`src/rtl/seg_display_pkg.sv`:
```
// ============================================================================
// Module   : seg_display_pkg
// Purpose  : Shared segment constants, hex-to-segment table, parameter check.
// Revision : 1.0
// ============================================================================
`default_nettype none

package seg_display_pkg;

  localparam logic [6:0] SEG_OFF  = 7'h7F;
  localparam logic [6:0] SEG_DASH = 7'h3F;

  // Active-low cathodes, bit0 = a ... bit6 = g.
  function automatic logic [6:0] hex_to_seg(input logic [3:0] nibble);
    logic [6:0] seg;
    case (nibble)
      4'h0: seg = 7'h40;
      4'h1: seg = 7'h79;
      4'h2: seg = 7'h24;
      4'h3: seg = 7'h30;
      4'h4: seg = 7'h19;
      4'h5: seg = 7'h12;
      4'h6: seg = 7'h02;
      4'h7: seg = 7'h78;
      4'h8: seg = 7'h00;
      4'h9: seg = 7'h10;
      4'hA: seg = 7'h08;
      4'hB: seg = 7'h03;
      4'hC: seg = 7'h46;
      4'hD: seg = 7'h21;
      4'hE: seg = 7'h06;
      default: seg = 7'h0E;
    endcase
    return seg;
  endfunction

  function automatic bit params_legal(input int unsigned digits,
                                      input int unsigned slot_cycles,
                                      input int unsigned guard_cycles);
    return (digits >= 1) && (digits <= 8) && (guard_cycles >= 1) &&
           (slot_cycles >= 2 * guard_cycles + 2);
  endfunction

endpackage

`default_nettype wire

```
`src/rtl/seg_display_mux_hex_decode.sv`:
```
// ============================================================================
// Module   : seg_hex_decode
// Purpose  : Combinational nibble to active-low 7-segment decoder.
// Revision : 1.0
// ============================================================================
`default_nettype none

module seg_hex_decode
  import seg_display_pkg::*;
(
  input  logic [3:0] nibble_i,
  output logic [6:0] seg_o
);

  assign seg_o = hex_to_seg(nibble_i);

endmodule

`default_nettype wire

```
`src/rtl/seg_display_mux.sv`:
```
// ============================================================================
// Module   : seg_display_mux
// Purpose  : Time-multiplexed common-anode 7-segment scanner with guard bands,
//            per-digit dp/blank and frame-coherent input snapshots.
//            Optional macro SEGDISP_LZB_EN enables leading-zero blanking.
// Revision : 1.0
// ============================================================================
`default_nettype none

module seg_display_mux
  import seg_display_pkg::*;
#(
  parameter int unsigned DIGITS       = 4,
  parameter int unsigned SLOT_CYCLES  = 100,
  parameter int unsigned GUARD_CYCLES = 10
) (
  input  logic                  clk,
  input  logic                  rst,
  input  logic [4*DIGITS-1:0]   number_i,
  input  logic [DIGITS-1:0]     dp_i,
  input  logic [DIGITS-1:0]     blank_i,
  input  logic                  empty_i,
  output logic [6:0]            seg_o,
  output logic                  dp_out_o,
  output logic [DIGITS-1:0]     an_o,
  output logic                  frame_start_o
);

  localparam int unsigned C_SW = $clog2(SLOT_CYCLES);
  localparam int unsigned C_DW = (DIGITS > 1) ? $clog2(DIGITS) : 1;

  generate
    if (!params_legal(DIGITS, SLOT_CYCLES, GUARD_CYCLES)) begin : g_bad_params
      $error("seg_display_mux: illegal DIGITS/SLOT_CYCLES/GUARD_CYCLES");
    end
  endgenerate

  logic [C_SW-1:0]     s_q, s_d;
  logic [C_DW-1:0]     d_q, d_d;
  logic [4*DIGITS-1:0] num_snap_q, num_snap_d;
  logic [DIGITS-1:0]   dp_snap_q, dp_snap_d;
  logic [DIGITS-1:0]   blank_snap_q, blank_snap_d;
  logic                lit_q, lit_d;
  logic [DIGITS-1:0]   an_q, an_d;
  logic [6:0]          seg_q, seg_d;
  logic                dp_out_q, dp_out_d;
  logic                fs_q, fs_d;

  // Digit 0 decodes from the live inputs because they become the new snapshot.
  logic                first_digit;
  logic [4*DIGITS-1:0] src_num;
  logic [DIGITS-1:0]   src_dp;
  logic [DIGITS-1:0]   src_blank;
  logic [6:0]          hex_seg;
  logic                digit_blank;

  assign first_digit = (d_q == '0);
  assign src_num     = first_digit ? number_i : num_snap_q;
  assign src_dp      = first_digit ? dp_i     : dp_snap_q;
  assign src_blank   = first_digit ? blank_i  : blank_snap_q;

  seg_hex_decode u_hex_decode (
    .nibble_i (src_num[4*d_q +: 4]),
    .seg_o    (hex_seg)
  );

`ifdef SEGDISP_LZB_EN
  logic [C_DW-1:0] msd;
  always_comb begin
    msd = '0;
    for (int i = 0; i < int'(DIGITS); i++) begin
      if (src_num[4*i +: 4] != 4'h0) msd = C_DW'(i);
    end
  end
  assign digit_blank = src_blank[d_q] | (d_q > msd);
`else
  assign digit_blank = src_blank[d_q];
`endif

  always_comb begin
    s_d          = (s_q == C_SW'(SLOT_CYCLES - 1)) ? '0 : s_q + C_SW'(1);
    d_d          = d_q;
    num_snap_d   = num_snap_q;
    dp_snap_d    = dp_snap_q;
    blank_snap_d = blank_snap_q;
    lit_d        = lit_q;
    an_d         = an_q;
    seg_d        = seg_q;
    dp_out_d     = dp_out_q;
    fs_d         = 1'b0;

    if (s_q == C_SW'(SLOT_CYCLES - 1)) begin
      d_d = (d_q == C_DW'(DIGITS - 1)) ? '0 : d_q + C_DW'(1);
    end

    if (s_q == '0) begin
      an_d  = '1;
      lit_d = ~digit_blank;
      if (empty_i) begin
        seg_d    = SEG_DASH;
        dp_out_d = 1'b1;
      end else if (digit_blank) begin
        seg_d    = SEG_OFF;
        dp_out_d = 1'b1;
      end else begin
        seg_d    = hex_seg;
        dp_out_d = ~src_dp[d_q];
      end
      if (first_digit) begin
        num_snap_d   = number_i;
        dp_snap_d    = dp_i;
        blank_snap_d = blank_i;
        fs_d         = 1'b1;
      end
    end

    if ((s_q == C_SW'(GUARD_CYCLES)) && lit_q) begin
      an_d = ~(DIGITS'(1) << d_q);
    end
    if (s_q == C_SW'(SLOT_CYCLES - GUARD_CYCLES)) begin
      an_d = '1;
    end
  end

  always_ff @(posedge clk) begin
    if (rst) begin
      s_q          <= '0;
      d_q          <= '0;
      num_snap_q   <= '0;
      dp_snap_q    <= '0;
      blank_snap_q <= '0;
      lit_q        <= 1'b0;
      an_q         <= '1;
      seg_q        <= SEG_OFF;
      dp_out_q     <= 1'b1;
      fs_q         <= 1'b0;
    end else begin
      s_q          <= s_d;
      d_q          <= d_d;
      num_snap_q   <= num_snap_d;
      dp_snap_q    <= dp_snap_d;
      blank_snap_q <= blank_snap_d;
      lit_q        <= lit_d;
      an_q         <= an_d;
      seg_q        <= seg_d;
      dp_out_q     <= dp_out_d;
      fs_q         <= fs_d;
    end
  end

  assign seg_o         = seg_q;
  assign dp_out_o      = dp_out_q;
  assign an_o          = an_q;
  assign frame_start_o = fs_q;

endmodule

`default_nettype wire

```
`config.mk`:
```
export PLATFORM = ihp-sg13g2
export DESIGN_NAME = seg_display_mux
export DESIGN_NICKNAME = d
export VERILOG_FILES = /design/src/rtl/seg_display_pkg.sv /design/src/rtl/seg_display_mux_hex_decode.sv /design/src/rtl/seg_display_mux.sv
export SDC_FILE = /design/constraint.sdc
export NUM_CORES = 1
export LEC_CHECK = 0
export BUFFER_PORTS_ARGS = -buffer_cell sg13g2_buf_4
export CORE_MARGIN = 20
export CORE_UTILIZATION = 50
export DETAILED_ROUTE_END_ITERATION = 6
export PLACE_DENSITY = 0.74
export SYNTH_ARGS = -nofsm -noshare
export SYNTH_HDL_FRONTEND = slang
export SYNTH_SLANG_ARGS = --single-unit
```
`constraint.sdc`:
```
create_clock -name clk -period 1.27 [get_ports clk]
set_input_delay 0.254 -clock clk [delete_from_list [all_inputs] [get_ports clk]]
set_output_delay 0.254 -clock clk [all_outputs]
set_load 0.02 [all_outputs]
```
* Word-level counts from Yosys, hierarchy flattened
Memories as Yosys holds them, arrays and structs flattened.
Index checks and enable logic that the tools add are counted.
** Storage, ports and cells
- Word-level logic and storage cells :: 46
- Bits of input ports :: 27
- Bits in registers :: 47
- Memories :: 1
- ROM bits :: 112
- Output and inout bits :: 13
** Memories
- (name not given) :: depth 16, width 7, rd ports 1, clocked after memory_dff 0, wr ports 0, line seg_display_pkg.sv:16 : case (nibble)
** Cells by class
- Add/subtract/negate cells :: 2
- Mux-type cells :: 15
- Order comparisons :: 1
- Reduce and logical (&&, ||, !) cells :: 7
- Shift-type cells :: 2
- Bitwise operators :: 4
- Eq/ne operators :: 4
** Operators with widths (count)
- $mux W16 :: 1
- $mux W4 :: 4
- $shiftx A16 B5 Y4 :: 1
- $eq A7 B7 Y1 const B :: 2
- $mux W7 :: 2
- $add A7 B1 Y7 const B :: 1
- $eq A7 B4 Y1 const B :: 1
- $logic_not A7 Y1 :: 1
- $reduce_or A2 Y1 :: 3
- $mux W1 :: 5
- $bmux W1 S2 :: 2
- $not A4 Y4 :: 1
- $shl A1 B2 Y4 const A :: 1
- $lt A2 B3 Y1 const B :: 1
- $not A1 Y1 :: 3
- $add A2 B1 Y2 const B :: 1
- $eq A2 B2 Y1 const B :: 1
- $logic_not A2 Y1 :: 1
- $mux W2 :: 1
- $reduce_bool A2 Y1 :: 1
- $logic_and A1 B1 Y1 :: 1

* Logic depth before layout (Yosys ltp)
Gate-level depths: netlist of the first run.
- Depth in word-level cells :: 7
- Depth in mapped cells :: 7
- Depth with buffers taken out :: 5

* Modules after synthesis
From an unflattened synthesis of the first run, not the netlist that was laid out.
** Unflattened totals
- Cells, all modules :: 239
- Area total of the unflattened synthesis :: 3984.0 sq um
** By module, submodules not included
- seg_display_mux :: cells an instance 204, area an instance 3630.3 sq um, times used 1, seq. area each 2008.5 sq um
- seg_hex_decode :: cells an instance 35, area an instance 353.7 sq um, times used 1, seq. area each 0.0 sq um

* Worst setup path after synthesis of the first run
Ideal clock, no wire load.
- Path kind :: register to register
- Start :: register d_q[1]
- End :: register seg_q[4] (netlist: seg_o[4])
- Period minus slack after synthesis :: 1160 ps
- Stages on the path, launching flop included :: 7
- Slack :: 110 ps
- Setup time :: 119 ps
- Path buffers :: 1
- Required time :: 1151 ps
- Arrival time :: 1041 ps
- Path through :: dfrbpq_1 buf_16 mux4_1 nor2b_2 o21ai_1 nand3_1 a21o_1
** Between the ends
- Cells in the longest elaborated chain, start to end :: 6
- Elaborated cells between the ends (all ways) :: 9
- Classes of those cells :: shift (1); mux (6); reduce/logical (1); memory (1)
** Ends and longest elaborated chain
- from (decl) :: line seg_display_mux.sv:39 : logic [C_DW-1:0] d_q, d_d;
- from (signal assigned) :: line seg_display_mux.sv:128 : d_q <= '0;
- from (signal assigned) :: line seg_display_mux.sv:139 : d_q <= d_d;
- $logic_not A2 Y1 :: line seg_display_mux.sv:57 : assign first_digit = (d_q == '0);
- $mux W16 / $mux W4 (equally long branches)
- $shiftx A16 B5 Y4 / $bmux W1 S2 (equally long branches) :: line seg_display_mux.sv:63, seg_display_mux.sv:77
- $mem_v2 Z16 W7 / $mux W1 (equally long branches)
- $mux W7 (*) :: line seg_display_mux.sv:102 : end else if (digit_blank) begin
- $mux W7 (*) :: line seg_display_mux.sv:99 : if (empty_i) begin
- to (signal assigned) :: line seg_display_mux.sv:145 : seg_q <= seg_d;
- to (decl) :: line seg_display_mux.sv:45 : logic [6:0] seg_q, seg_d;
Mark *: on every way between the ends. The rest lies on a longest branch, timed or not. The select of a mux whose other input is x is not followed.
A chain may end at the register's enable or synchronous reset.

* Worst setup path after layout of the first run
- Start :: register d_q[1]
- End :: register seg_q[6] (netlist: seg_o[6])
The elaborated chain is that of the path after synthesis.

==> flow_summary_export.csv, run 1 <==
group,metric,value,unit
status,run_status,"complete, no violations",
clock_tree,cts-root-buf,"sg13g2_buf_4",
cells_and_area,antennaDiodeCount,0,
yosys,synth_area_leaders,"sg13g2_dfrbpq_1, sg13g2_nand2_1, sg13g2_mux4_1, sg13g2_a21oi_1, sg13g2_nor2_1",
global_routing,largest_net_degree_at_the_start_of_global_routing,9,
global_routing,grt_util_all_layers,0.0594,
place,gp_congestion,0.529,
power_and_ir_drop,pwr-share-seq,0.679,
detailed_routing,first_pass_iters,4,
clock_tree,worstSkewPairLatency,0.23,ns
power_and_ir_drop,sw_frac_of_total,0.179,
timing,layout_worst_path_cycle_share,0.968,
floorplan,floorplan.core_area,7340,sq um
yosys,synth-seq-cells,41,
detailed_routing,drtAntennaViolNets,0,
critical_path,critPathKind,"reg -> reg",
cells_and_area,multi_input_comb_area,1690,sq um
critical_path,worst_ep_arrival_time,1.34,ns
power_and_ir_drop,irDropWorstVdd,14.7,mV
timing,final.setup.tns,0,ns
hold_path,holdCritPathClass,"in -> reg",
timing,number_of_max_fanout_violations_in_the_final_report,0,
critical_path,start_kind,"flop",
yosys,synth_area,3950,sq um
yosys,combinational_family_with_the_most_area_after_synthesis,"simple AND/OR/NAND/NOR gates",
clock_tree,clk_path_buf_depth,2,
detailed_routing,avgViaCountPerCell,5.18,
power_and_ir_drop,internal-power,2210,uW
floorplan,die-width,129,um
floorplan,num_tap_cells,0,
place,detailedPlace.worstSlack,0.0451,ns
power_and_ir_drop,total_leakage_power,0.171,uW
timing,max_freq,813,MHz
timing,timing.final.crit_period,1.23,ns
yosys,yosys.cell_types.count,35,
clock_tree,cts_buf_count,9,
cells_and_area,syn2layout_area_growth,27.2,%
yosys,post-synth-top-area-fraction,0.508,
power_and_ir_drop,comb_power_share,0.109,
timing,finalWorstSetupSlack,0.0406,ns
detailed_routing,postRouteWirelength,6750,um
timing,hold_violations,0,
floorplan,ioPinCount,40,
cells_and_area,num-nets-final,359,
detailed_routing,first_iter_violations,68,
yosys,synth_top_flop_cell,"sg13g2_dfrbpq_1",
place,numPortBuffers,39,
yosys,synthesis.instances,228,
timing,worst_slew_pin_slew,0.341,ns
yosys,largest_area_contributor_in_the_netlist,"sg13g2_dfrbpq_1",
yosys,synth-xor-area-share,0.0367,
cells_and_area,register_area,2010,sq um
power_and_ir_drop,total_power,2690,uW
clock_tree,worst_setup_hold_path_clk_slew,0.04,ns
global_routing,number_of_global_route_vias_before_repair,1826,
yosys,synth_area_per_inst,17.3,sq um
global_routing,global_route_wire_length_before_repair,10600,um
yosys,synth.area.mux_share,0.0762,
timing,headroom_to_the_max_slew_limit,0.864,
critical_path,worstPathRequired,1.38,ns
job,maxCapViolCount,0,
clock_tree,clock-sinks,41,
cells_and_area,filler_cell_count,369,
detailed_routing,routed-via-count,1747,
power_and_ir_drop,power.density_cell_area,535,nW/um^2
cells_and_area,finish.cell_count_without_fillers,337,
floorplan,fp-row-count,22,
detailed_routing,routedWlPerCell,20.0,um
place,dp.cells,317,
timing,timing_max_transition_violations_final,0,
critical_path,worstPathMaxFanout,6,
global_routing,remaining_global_route_overflow,0,
power_and_ir_drop,clock_power_share,0.212,
clock_tree,tritoncts,"done",
global_routing,antenna_found_initial,0,
clock_tree,htreeDepth,3,
timing,worst_clock_skew,0.00362,ns
yosys,synth-compound-area-share,0.0968,
detailed_routing,drc,0,
place,dp_hpwl,5440,um
timing,setup_viol,0,
cells_and_area,post_route_cells_drive_above_1_share,0.175,
floorplan,start_util,0.538,
yosys,synthesis.yosys.warnings,1,
yosys,area_share_of_and_or_nand_nor_cells_after_synthesis,0.218,
yosys,synth_sequential_area_ratio,0.508,
critical_path,end_kind,"flop",
timing,worst_hold_slack,0.192,ns
floorplan,floorplan.die_area,16600,sq um
power_and_ir_drop,netSwitchingPower,483,uW
floorplan,floorplan.die.height,129,um
worst max-delay path, stage by stage (launching register included):
cell	delay, ns
sg13g2_dfrbpq_1	0.20
sg13g2_buf_1	0.14
sg13g2_mux4_1	0.31
sg13g2_buf_2	0.12
sg13g2_nand3_1	0.05
sg13g2_nand2b_1	0.07
sg13g2_a221oi_1	0.14
sg13g2_o21ai_1	0.08
cells in the mapped netlist (2+ instances only):
library cell / instances
sg13g2_nand2_1: 49
sg13g2_o21ai_1: 6
sg13g2_xor2_1: 3
sg13g2_nor3_1: 2
sg13g2_xnor2_1: 7
sg13g2_a221oi_1: 3
sg13g2_nor4_1: 2
sg13g2_nand2b_1: 5
sg13g2_mux4_1: 6
sg13g2_nand3_1: 4
sg13g2_nor2_1: 20
sg13g2_nor2b_1: 5
sg13g2_buf_1: 5
sg13g2_mux2_1: 4
sg13g2_a21oi_1: 25
sg13g2_inv_1: 11
sg13g2_a22oi_1: 3
sg13g2_a21o_1: 2
sg13g2_and2_1: 6
sg13g2_or3_1: 2
sg13g2_buf_8: 3
sg13g2_dfrbpq_1: 41
sg13g2_buf_2: 2
what timing repair did:
item,CTS,global route
endpoints found under the setup margin,0,16
endpoints found under the hold margin,0,0
setup buffers,0,4
gates resized for setup,0,1
hold buffers,0,0
through the flow:
step	instance area [sq um]	util
floorplan	4240	-
global placement	4820	0.656
detailed placement	4820	0.656
CTS	4990	0.679
global route	5030	0.685
finish	5030	0.685
logic make-up (layout without fill, tap and decap cells):
kind of cell,Yosys count,after routing
DFF,41,41
other,1,41
muxes,10,10
xor gates and xnor gates,10,10
buffers and inverters,23,92
AOI/OAI and AO/OA,39,39
and+or+nand+nor,104,104
layout by cell type, fill, tap and decap left out, types with 3 or more instances in the layout:
master and n:
sg13g2_nand2_1 49, sg13g2_buf_4 49, sg13g2_dfrbpq_1 41, sg13g2_tiehi 41, sg13g2_a21oi_1 25, sg13g2_nor2_1 20
sg13g2_buf_1 20, sg13g2_inv_1 18, sg13g2_xnor2_1 7, sg13g2_mux4_1 6, sg13g2_o21ai_1 6, sg13g2_nor2b_1 5
sg13g2_and2_1 5, sg13g2_nand2b_1 5, sg13g2_nand3_1 4, sg13g2_mux2_1 4, sg13g2_a22oi_1 3, sg13g2_xor2_1 3
sg13g2_a221oi_1 3, sg13g2_buf_2 3
flip-flops by register name (all words and copies together), names as in the netlist:
signal / flops
num_snap_q: 12
s_q: 7
seg_o: 7
an_o: 4
blank_snap_q: 3
dp_snap_q: 3
d_q: 2
dp_out_o: 1
frame_start_o: 1
lit_q: 1
layer usage:
layer	up-vias	wire, um	track usage	share of wire
Metal3	24	3170	0.104	0.47
Metal2	745	3420	0.137	0.51
Metal4	0	166	0.00115	0.025
Metal1	978	-	-	-
Metal5	-	0	0	0
area by class of cell:
| type | count | area share |
|---|---|---|
| clock inverters | 7 | 0.00758 |
| inverters | 11 | 0.0119 |
| repair buffers | 65 | 0.159 |
| tie cells | 41 | 0.0592 |
| multi-input cells | 163 | 0.337 |
| clock buffers | 9 | 0.0260 |
| flip-flops and latches | 41 | 0.399 |
path summary, 6_finish.rpt:
check                                           start                   endpoint  slack (ns)  depth (start not counted)
worst max-delay path              d_q[1]$_SDFFE_PP0P_      seg_o[6]$_SDFFE_PP1P_        0.04                          7
worst min-delay path                          dp_i[1]  dp_snap_q[1]$_SDFFE_PP0P_        0.19                          3
worst max register to register    d_q[1]$_SDFFE_PP0P_      seg_o[6]$_SDFFE_PP1P_        0.04                          7
worst min register to register  seg_o[3]$_SDFFE_PP1P_      seg_o[3]$_SDFFE_PP1P_        0.30                          2
power groups by stage:
| stage | sequential (uW) | combinational [uW] | clock (uW) |
|---|---|---|---|
| after global placement | 1850 | 280 | 0 |
| after floorplan | 1850 | 176 | 0 |
| after CTS | 1830 | 286 | 586 |
| final | 1830 | 292 | 571 |
| after detailed placement | 1850 | 285 | 0 |
| after global routing | 1830 | 326 | 645 |
Note: power is estimated with default switching activity, not from simulation.
==> run 2, diff against run 1 <==
Settings changed: CTS_CLUSTER_SIZE set to 7, GPL_TIMING_DRIVEN set to 0.
==> run 2 against run 1 <==
  * Register-to-register slack lost 0.03 ns
  * Critical path depth increased by 1
  * Hold slack is essentially flat
  * Die area did not move
  * Non-clock buffer count rose by 19
  * Worst setup slack got worse by 0.029 ns
  * Clock skew increased by 0.0032 ns
  * Critical path type unchanged
  * Largest cell class unchanged
  * Highest routed layer unchanged
==> flow_summary_export.csv, run 2 (same netlist as run 1, synthesis figures left out) <==
group,metric,value,unit
timing,setup_viol,0,
floorplan,num_tap_cells,0,
global_routing,global_route_wire_length_before_repair,11700,um
global_routing,remaining_global_route_overflow,0,
global_routing,number_of_global_route_vias_before_repair,1903,
timing,layout_worst_path_cycle_share,0.991,
detailed_routing,drc,0,
clock_tree,tritoncts,"done",
cells_and_area,layout.cells.most_common,"sg13g2_buf_4",
clock_tree,worst_setup_hold_path_clk_slew,0.04,ns
detailed_routing,drtAntennaViolNets,0,
critical_path,worst_r2r_endpoint,"seg_o[4]$_SDFFE_PP1P_",
floorplan,start_util,0.538,
critical_path,regToRegStartpoint,"d_q[1]$_SDFFE_PP0P_",
hold_path,min_path_cells,3,
critical_path,worst-path-stages,8,
timing,unrepaired_setup_endpoints_after_global_routing,"true",
power_and_ir_drop,power.density_cell_area,513,nW/um^2
critical_path,worstPathRequired,1.39,ns
cells_and_area,post_route_cells_drive_above_1_share,0.236,
cells_and_area,num-nets-final,378,
detailed_routing,first_iter_violations,84,
cells_and_area,register_area,2020,sq um
floorplan,floorplan.die_area,16600,sq um
timing,hold_violations,0,
floorplan,ioPinCount,40,
detailed_routing,routed-via-count,1886,
global_routing,largest_net_degree_at_the_start_of_global_routing,9,
detailed_routing,first_pass_iters,4,
hold_path,holdCritPathClass,"in -> reg",
power_and_ir_drop,irDropWorstVdd,6.02,mV
status,run_status,"complete, no violations",
power_and_ir_drop,total_leakage_power,0.161,uW
cells_and_area,regMostFlops,"num_snap_q",
detailed_routing,routedWlPerCell,21.0,um
critical_path,worst_ep_arrival_time,1.38,ns
detailed_routing,avgViaCountPerCell,5.30,
floorplan,floorplan.core_area,7340,sq um
critical_path,setup.reg_to_reg.worst_slack,0.01,ns
critical_path,rr_worst_depth,8,
floorplan,floorplan.die.height,129,um
place,dp_hpwl,5620,um
critical_path,timing.critical_path.slowest_stage_cell,"sg13g2_mux4_1",
critical_path,critical_path.cell_chain,"buf_16 -> buf_16 -> mux4_1 -> buf_8 -> nor2b_2 -> o21ai_1 -> nand3_1 -> a21o_1",
cells_and_area,multi_input_comb_area,1710,sq um
timing,timing.final.crit_period,1.26,ns
critical_path,critPathKind,"reg -> reg",
floorplan,fp-row-count,22,
critical_path,worst_path_most_repeated_cell,"sg13g2_buf_16",
cells_and_area,antennaDiodeCount,0,
cells_and_area,filler_cell_count,334,
global_routing,grt_util_all_layers,0.0649,
hold_path,worstHoldStart,"blank_i[3]",
timing,timing_max_transition_violations_final,0,
critical_path,cpPeakStageDelay,0.25,ns
detailed_routing,postRouteWirelength,7490,um
place,numPortBuffers,38,
cells_and_area,finished_layout_cell_area,5390,sq um
critical_path,end_kind,"flop",
critical_path,worstSetupEndpoint,"seg_o[4]$_SDFFE_PP1P_",
critical_path,start_kind,"flop",
timing,worst_clock_skew,0.00682,ns
cells_and_area,finish.cell_count_without_fillers,356,
global_routing,antenna_found_initial,0,
place,placed_area,4890,sq um
clock_tree,cts_buf_count,9,
clock_tree,clk_path_buf_depth,2,
critical_path,worstSetupStartpoint,"d_q[1]$_SDFFE_PP0P_",
place,dp.cells,319,
floorplan,die-width,129,um
power_and_ir_drop,total_power,2770,uW
clock_tree,worstSkewPairLatency,0.23,ns
critical_path,worstPathMaxFanout,6,
cells_and_area,largest_register_ffs,12,
clock_tree,clock-sinks,41,
clock_tree,cts-root-buf,"sg13g2_buf_4",
cells_and_area,syn2layout_area_growth,36.4,%
place,gp_congestion,0.530,
critical_path,crit_family,"buffers and inverters",
cells_and_area,layout_common_cells,"sg13g2_buf_4, sg13g2_nand2_1, sg13g2_tiehi",
timing,worst_hold_slack,0.192,ns
job,maxCapViolCount,0,
timing,headroom_to_the_max_slew_limit,0.828,
critical_path,crit_buf_inv,3,
clock_tree,htreeDepth,3,
timing,worst_slew_pin_slew,0.432,ns
timing,number_of_max_fanout_violations_in_the_final_report,0,
timing,max_freq,795,MHz
## run 2: stage by stage
step | setup TNS [ns] | util | worst slack [ns]
2_1_floorplan | 0 | - | 0.110
3_3_place_gp | -0.0162 | 0.653 | -0.00793
3_5_place_dp | -7.18 | 0.666 | -0.417
4_1_cts | 0 | 0.712 | 0.00997
5_1_grt | -0.130 | 0.734 | -0.0547
6_report | 0 | 0.734 | 0.0120
## run 2: what timing repair did
item                       in CTS  in global routing
hold buffers                    0                  0
hold endpoints to repair        0                  0
gates resized for setup        26                 10
pin swaps                       4                 12
setup buffers                   9                 13
setup endpoints to repair      27                 19
## run 2: worst min path at each step
stage                                   end  slack (ns)
6_report       blank_snap_q[3]$_SDFFE_PP0P_        0.19
5_1_grt          num_snap_q[8]$_SDFFE_PP0P_        0.18
4_1_cts          num_snap_q[8]$_SDFFE_PP0P_        0.18
3_5_place_dp          seg_o[1]$_SDFFE_PP1P_        0.29
3_3_place_gp          seg_o[1]$_SDFFE_PP1P_        0.28
2_1_floorplan  blank_snap_q[2]$_SDFFE_PP0P_        0.28
## run 2: layout make-up
type	instances	area share
sequential	41	0.374
multi-input combinational	163	0.317
timing repair buffer	73	0.178
tie	41	0.0552
buffer	11	0.0326
clock buffer	9	0.0242
inverter	11	0.0114
clock inverter	7	0.00707
## run 2: power by group
group / internal (uW) / switching, uW
Sequential: 1800 / 29.9
Clock: 277 / 298
Combinational: 183 / 179
## run 2: metal layers
layer,global-route usage,wire (um)
Metal2,0.167,4020
Metal5,0,0
Metal4,0,165
Metal3,0.101,3300
## run 2: worst min-delay path: cells and delay by family
kind | cells | cell delay, ns
compound gates | 1 | 0.05
buf+inv | 1 | 0.06
simple gates | 1 | 0.03
==> run 3, diff against run 2 <==
Settings changed: GPL_ROUTABILITY_DRIVEN set to 0, SYNTH_HIERARCHICAL set to 1.
==> run 3 against run 2 <==
  * Clock skew down 0.0035 ns
  * Clock power increased by 1%
  * Sequential share of layout area decreased by 0.13 points
  * Synthesized area grew 0.78%
  * Clock-buffer cell count stayed put
==> flow_summary_export.csv, run 3 <==
group,metric,value,unit
detailed_routing,postRouteWirelength,7930,um
critical_path,regToRegStartpoint,"s_q[2]$_SDFF_PP0_",
yosys,yosys.cell_count.top_type,"sg13g2_nand2_1",
cells_and_area,post_route_cells_drive_above_1_share,0.234,
clock_tree,htreeDepth,3,
place,dp.cells,329,
detailed_routing,first_iter_violations,98,
yosys,synth-seq-cells,41,
detailed_routing,first_pass_iters,4,
power_and_ir_drop,total_leakage_power,0.158,uW
cells_and_area,regMostFlops,"num_snap_q",
timing,worst_hold_slack,0.193,ns
floorplan,floorplan.die.height,129,um
yosys,synth_area_per_inst,16.7,sq um
global_routing,remaining_global_route_overflow,0,
cells_and_area,finished_layout_cell_area,5410,sq um
clock_tree,clk_path_buf_depth,2,
yosys,synth_top_flop_cell,"sg13g2_dfrbpq_1",
floorplan,floorplan.core_area,7380,sq um
place,numPortBuffers,38,
timing,setup_viol,0,
clock_tree,cts_buf_count,9,
cells_and_area,layout_common_cells,"sg13g2_buf_4, sg13g2_nand2_1, sg13g2_tiehi",
global_routing,grt_util_all_layers,0.0661,
yosys,synth_area_leaders,"sg13g2_dfrbpq_1, sg13g2_nand2_1, sg13g2_a21oi_1, sg13g2_mux4_1, sg13g2_a22oi_1",
power_and_ir_drop,power.density_cell_area,521,nW/um^2
timing,timing.final.crit_period,1.24,ns
critical_path,worstPathRequired,1.36,ns
critical_path,critPathKind,"reg -> reg",
floorplan,floorplan.die_area,16700,sq um
critical_path,worstPathMaxFanout,8,
yosys,synthesis.instances,239,
power_and_ir_drop,pwr-share-seq,0.649,
detailed_routing,routed-via-count,1946,
floorplan,die-width,129,um
detailed_routing,drtAntennaViolNets,0,
clock_tree,tritoncts,"done",
timing,unrepaired_setup_endpoints_after_global_routing,"true",
detailed_routing,avgViaCountPerCell,5.35,
clock_tree,cts-root-buf,"sg13g2_buf_4",
timing,number_of_max_fanout_violations_in_the_final_report,0,
cells_and_area,num-nets-final,386,
timing,hold_violations,0,
cells_and_area,layout.cells.most_common,"sg13g2_buf_4",
floorplan,start_util,0.540,
critical_path,start_kind,"flop",
yosys,synthesis.yosys.warnings,4,
power_and_ir_drop,clock_power_share,0.207,
timing,timing_max_transition_violations_final,0,
yosys,synth_sequential_area_ratio,0.504,
yosys,post-synth-top-area-fraction,0.504,
power_and_ir_drop,internal-power,2280,uW
global_routing,largest_net_degree_at_the_start_of_global_routing,9,
cells_and_area,antennaDiodeCount,0,
place,placed_area,4920,sq um
global_routing,number_of_global_route_vias_before_repair,1952,
detailed_routing,routedWlPerCell,21.8,um
timing,layout_worst_path_cycle_share,0.978,
yosys,synth_area,3980,sq um
status,run_status,"complete, no violations",
yosys,yosys.cell_types.count,32,
timing,headroom_to_the_max_slew_limit,0.879,
power_and_ir_drop,comb_power_share,0.144,
cells_and_area,largest_register_ffs,12,
critical_path,worstSetupStartpoint,"s_q[2]$_SDFF_PP0_",
power_and_ir_drop,sw_frac_of_total,0.189,
floorplan,ioPinCount,40,
timing,max_freq,805,MHz
clock_tree,worst_setup_hold_path_clk_slew,0.04,ns
hold_path,holdCritPathClass,"in -> reg",
clock_tree,clock-sinks,41,
critical_path,worst_r2r_endpoint,"seg_o[1]$_SDFFE_PP1P_",
timing,worst_clock_skew,0.00331,ns
power_and_ir_drop,irDropWorstVdd,6.04,mV
yosys,netlist_top_cells_count,"sg13g2_nand2_1, sg13g2_dfrbpq_1, sg13g2_a21oi_1, sg13g2_inv_1, sg13g2_a22oi_1",
floorplan,num_tap_cells,0,
timing,worst_slew_pin_slew,0.304,ns
place,dp_hpwl,5830,um
global_routing,global_route_wire_length_before_repair,12100,um
critical_path,end_kind,"flop",
critical_path,worstSetupEndpoint,"seg_o[1]$_SDFFE_PP1P_",
global_routing,antenna_found_initial,0,
critical_path,worst_ep_arrival_time,1.33,ns
cells_and_area,finish.cell_count_without_fillers,364,
clock_tree,worstSkewPairLatency,0.23,ns
yosys,largest_area_contributor_in_the_netlist,"sg13g2_dfrbpq_1",
cells_and_area,syn2layout_area_growth,35.7,%
job,maxCapViolCount,0,
power_and_ir_drop,netSwitchingPower,532,uW
detailed_routing,drc,0,
critical_path,setup.reg_to_reg.worst_slack,0.03,ns
cells_and_area,filler_cell_count,349,
floorplan,fp-row-count,22,
critical_path,rr_worst_depth,8,
==> run 3: kinds of logic after synthesis <==
logic type | Yosys count | share of synthesized area
AND/OR/NAND/NOR | 105 | 0.231
other | 1 | 0.00182
flip-flops | 41 | 0.504
buffers and inverters | 31 | 0.0651
XOR/XNOR | 6 | 0.0219
multiplexers | 7 | 0.0619
AO/OA/AOI/OAI | 48 | 0.114
==> run 3: stage by stage <==
stage	util	setup WS [ns]	TNS [ns]	total power, uW
floorplan	-	0.0682	0	2040
global placement	0.654	-0.0858	-1.08	2150
detailed placement	0.666	-0.411	-6.36	2180
CTS	0.710	-0.0225	-0.0225	2790
global route	0.732	-0.0305	-0.193	2930
finish	0.732	0.0285	0	2820
==> run 3: metal layers <==
metal	share of wire	GRT usage	vias up	routed length, um
Metal2	0.54	0.169	847	4290
Metal5	0.0025	0	-	20
Metal4	0.030	0	2	240
Metal3	0.43	0.103	45	3380
Metal1	-	-	1052	-
==> run 3: repair_timing <==
| item | CTS | global route |
|---|---|---|
| hold buffers | 0 | 0 |
| setup buffers | 7 | 16 |
| pin swaps | 4 | 10 |
| resized for setup | 23 | 20 |
| endpoints found under the setup margin | 26 | 18 |
==> run 3: critical path, cell delays in order, from the launching register on <==
cell,delay [ns]
sg13g2_dfrbpq_1,0.17
sg13g2_buf_4,0.09
sg13g2_nor4_2,0.13
sg13g2_buf_2,0.13
sg13g2_buf_4,0.11
sg13g2_nand2_2,0.09
sg13g2_nor4_2,0.15
sg13g2_buf_2,0.14
sg13g2_a22oi_1,0.09
==> run 3: final cells by class <==
class | count | area [sq um] | area share
Tie cell | 41 | 298 | 0.0550
Multi-Input combinational cell | 166 | 1750 | 0.323
Clock inverter | 7 | 38.1 | 0.00705
Sequential cell | 41 | 2020 | 0.373
Timing Repair Buffer | 72 | 954 | 0.177
Clock buffer | 9 | 131 | 0.0242
Inverter | 18 | 98.0 | 0.0181
Buffer | 10 | 122 | 0.0225
==> run 3: how the worst min path moves through the flow <==
stage	depth (start not counted)	endpoint	startpoint	slack [ns]
finish	3	num_snap_q[8]$_SDFFE_PP0P_	number_i[8]	0.19
global route	3	dp_snap_q[1]$_SDFFE_PP0P_	dp_i[1]	0.17
CTS	3	blank_snap_q[2]$_SDFFE_PP0P_	blank_i[2]	0.18
detailed placement	2	seg_o[2]$_SDFFE_PP1P_	seg_o[2]$_SDFFE_PP1P_	0.28
global placement	2	seg_o[0]$_SDFFE_PP1P_	seg_o[0]$_SDFFE_PP1P_	0.28
floorplan	2	lit_q$_SDFFE_PP0P_	lit_q$_SDFFE_PP0P_	0.27
==> run 3: power by group through the flow <==
stage               Combinational (uW)  Sequential, uW  Clock [uW]
detailed placement                 327            1850           0
CTS                                363            1830         600
finish                             405            1830         582
floorplan                          194            1850           0
global placement                   306            1850           0
global route                       440            1830         655
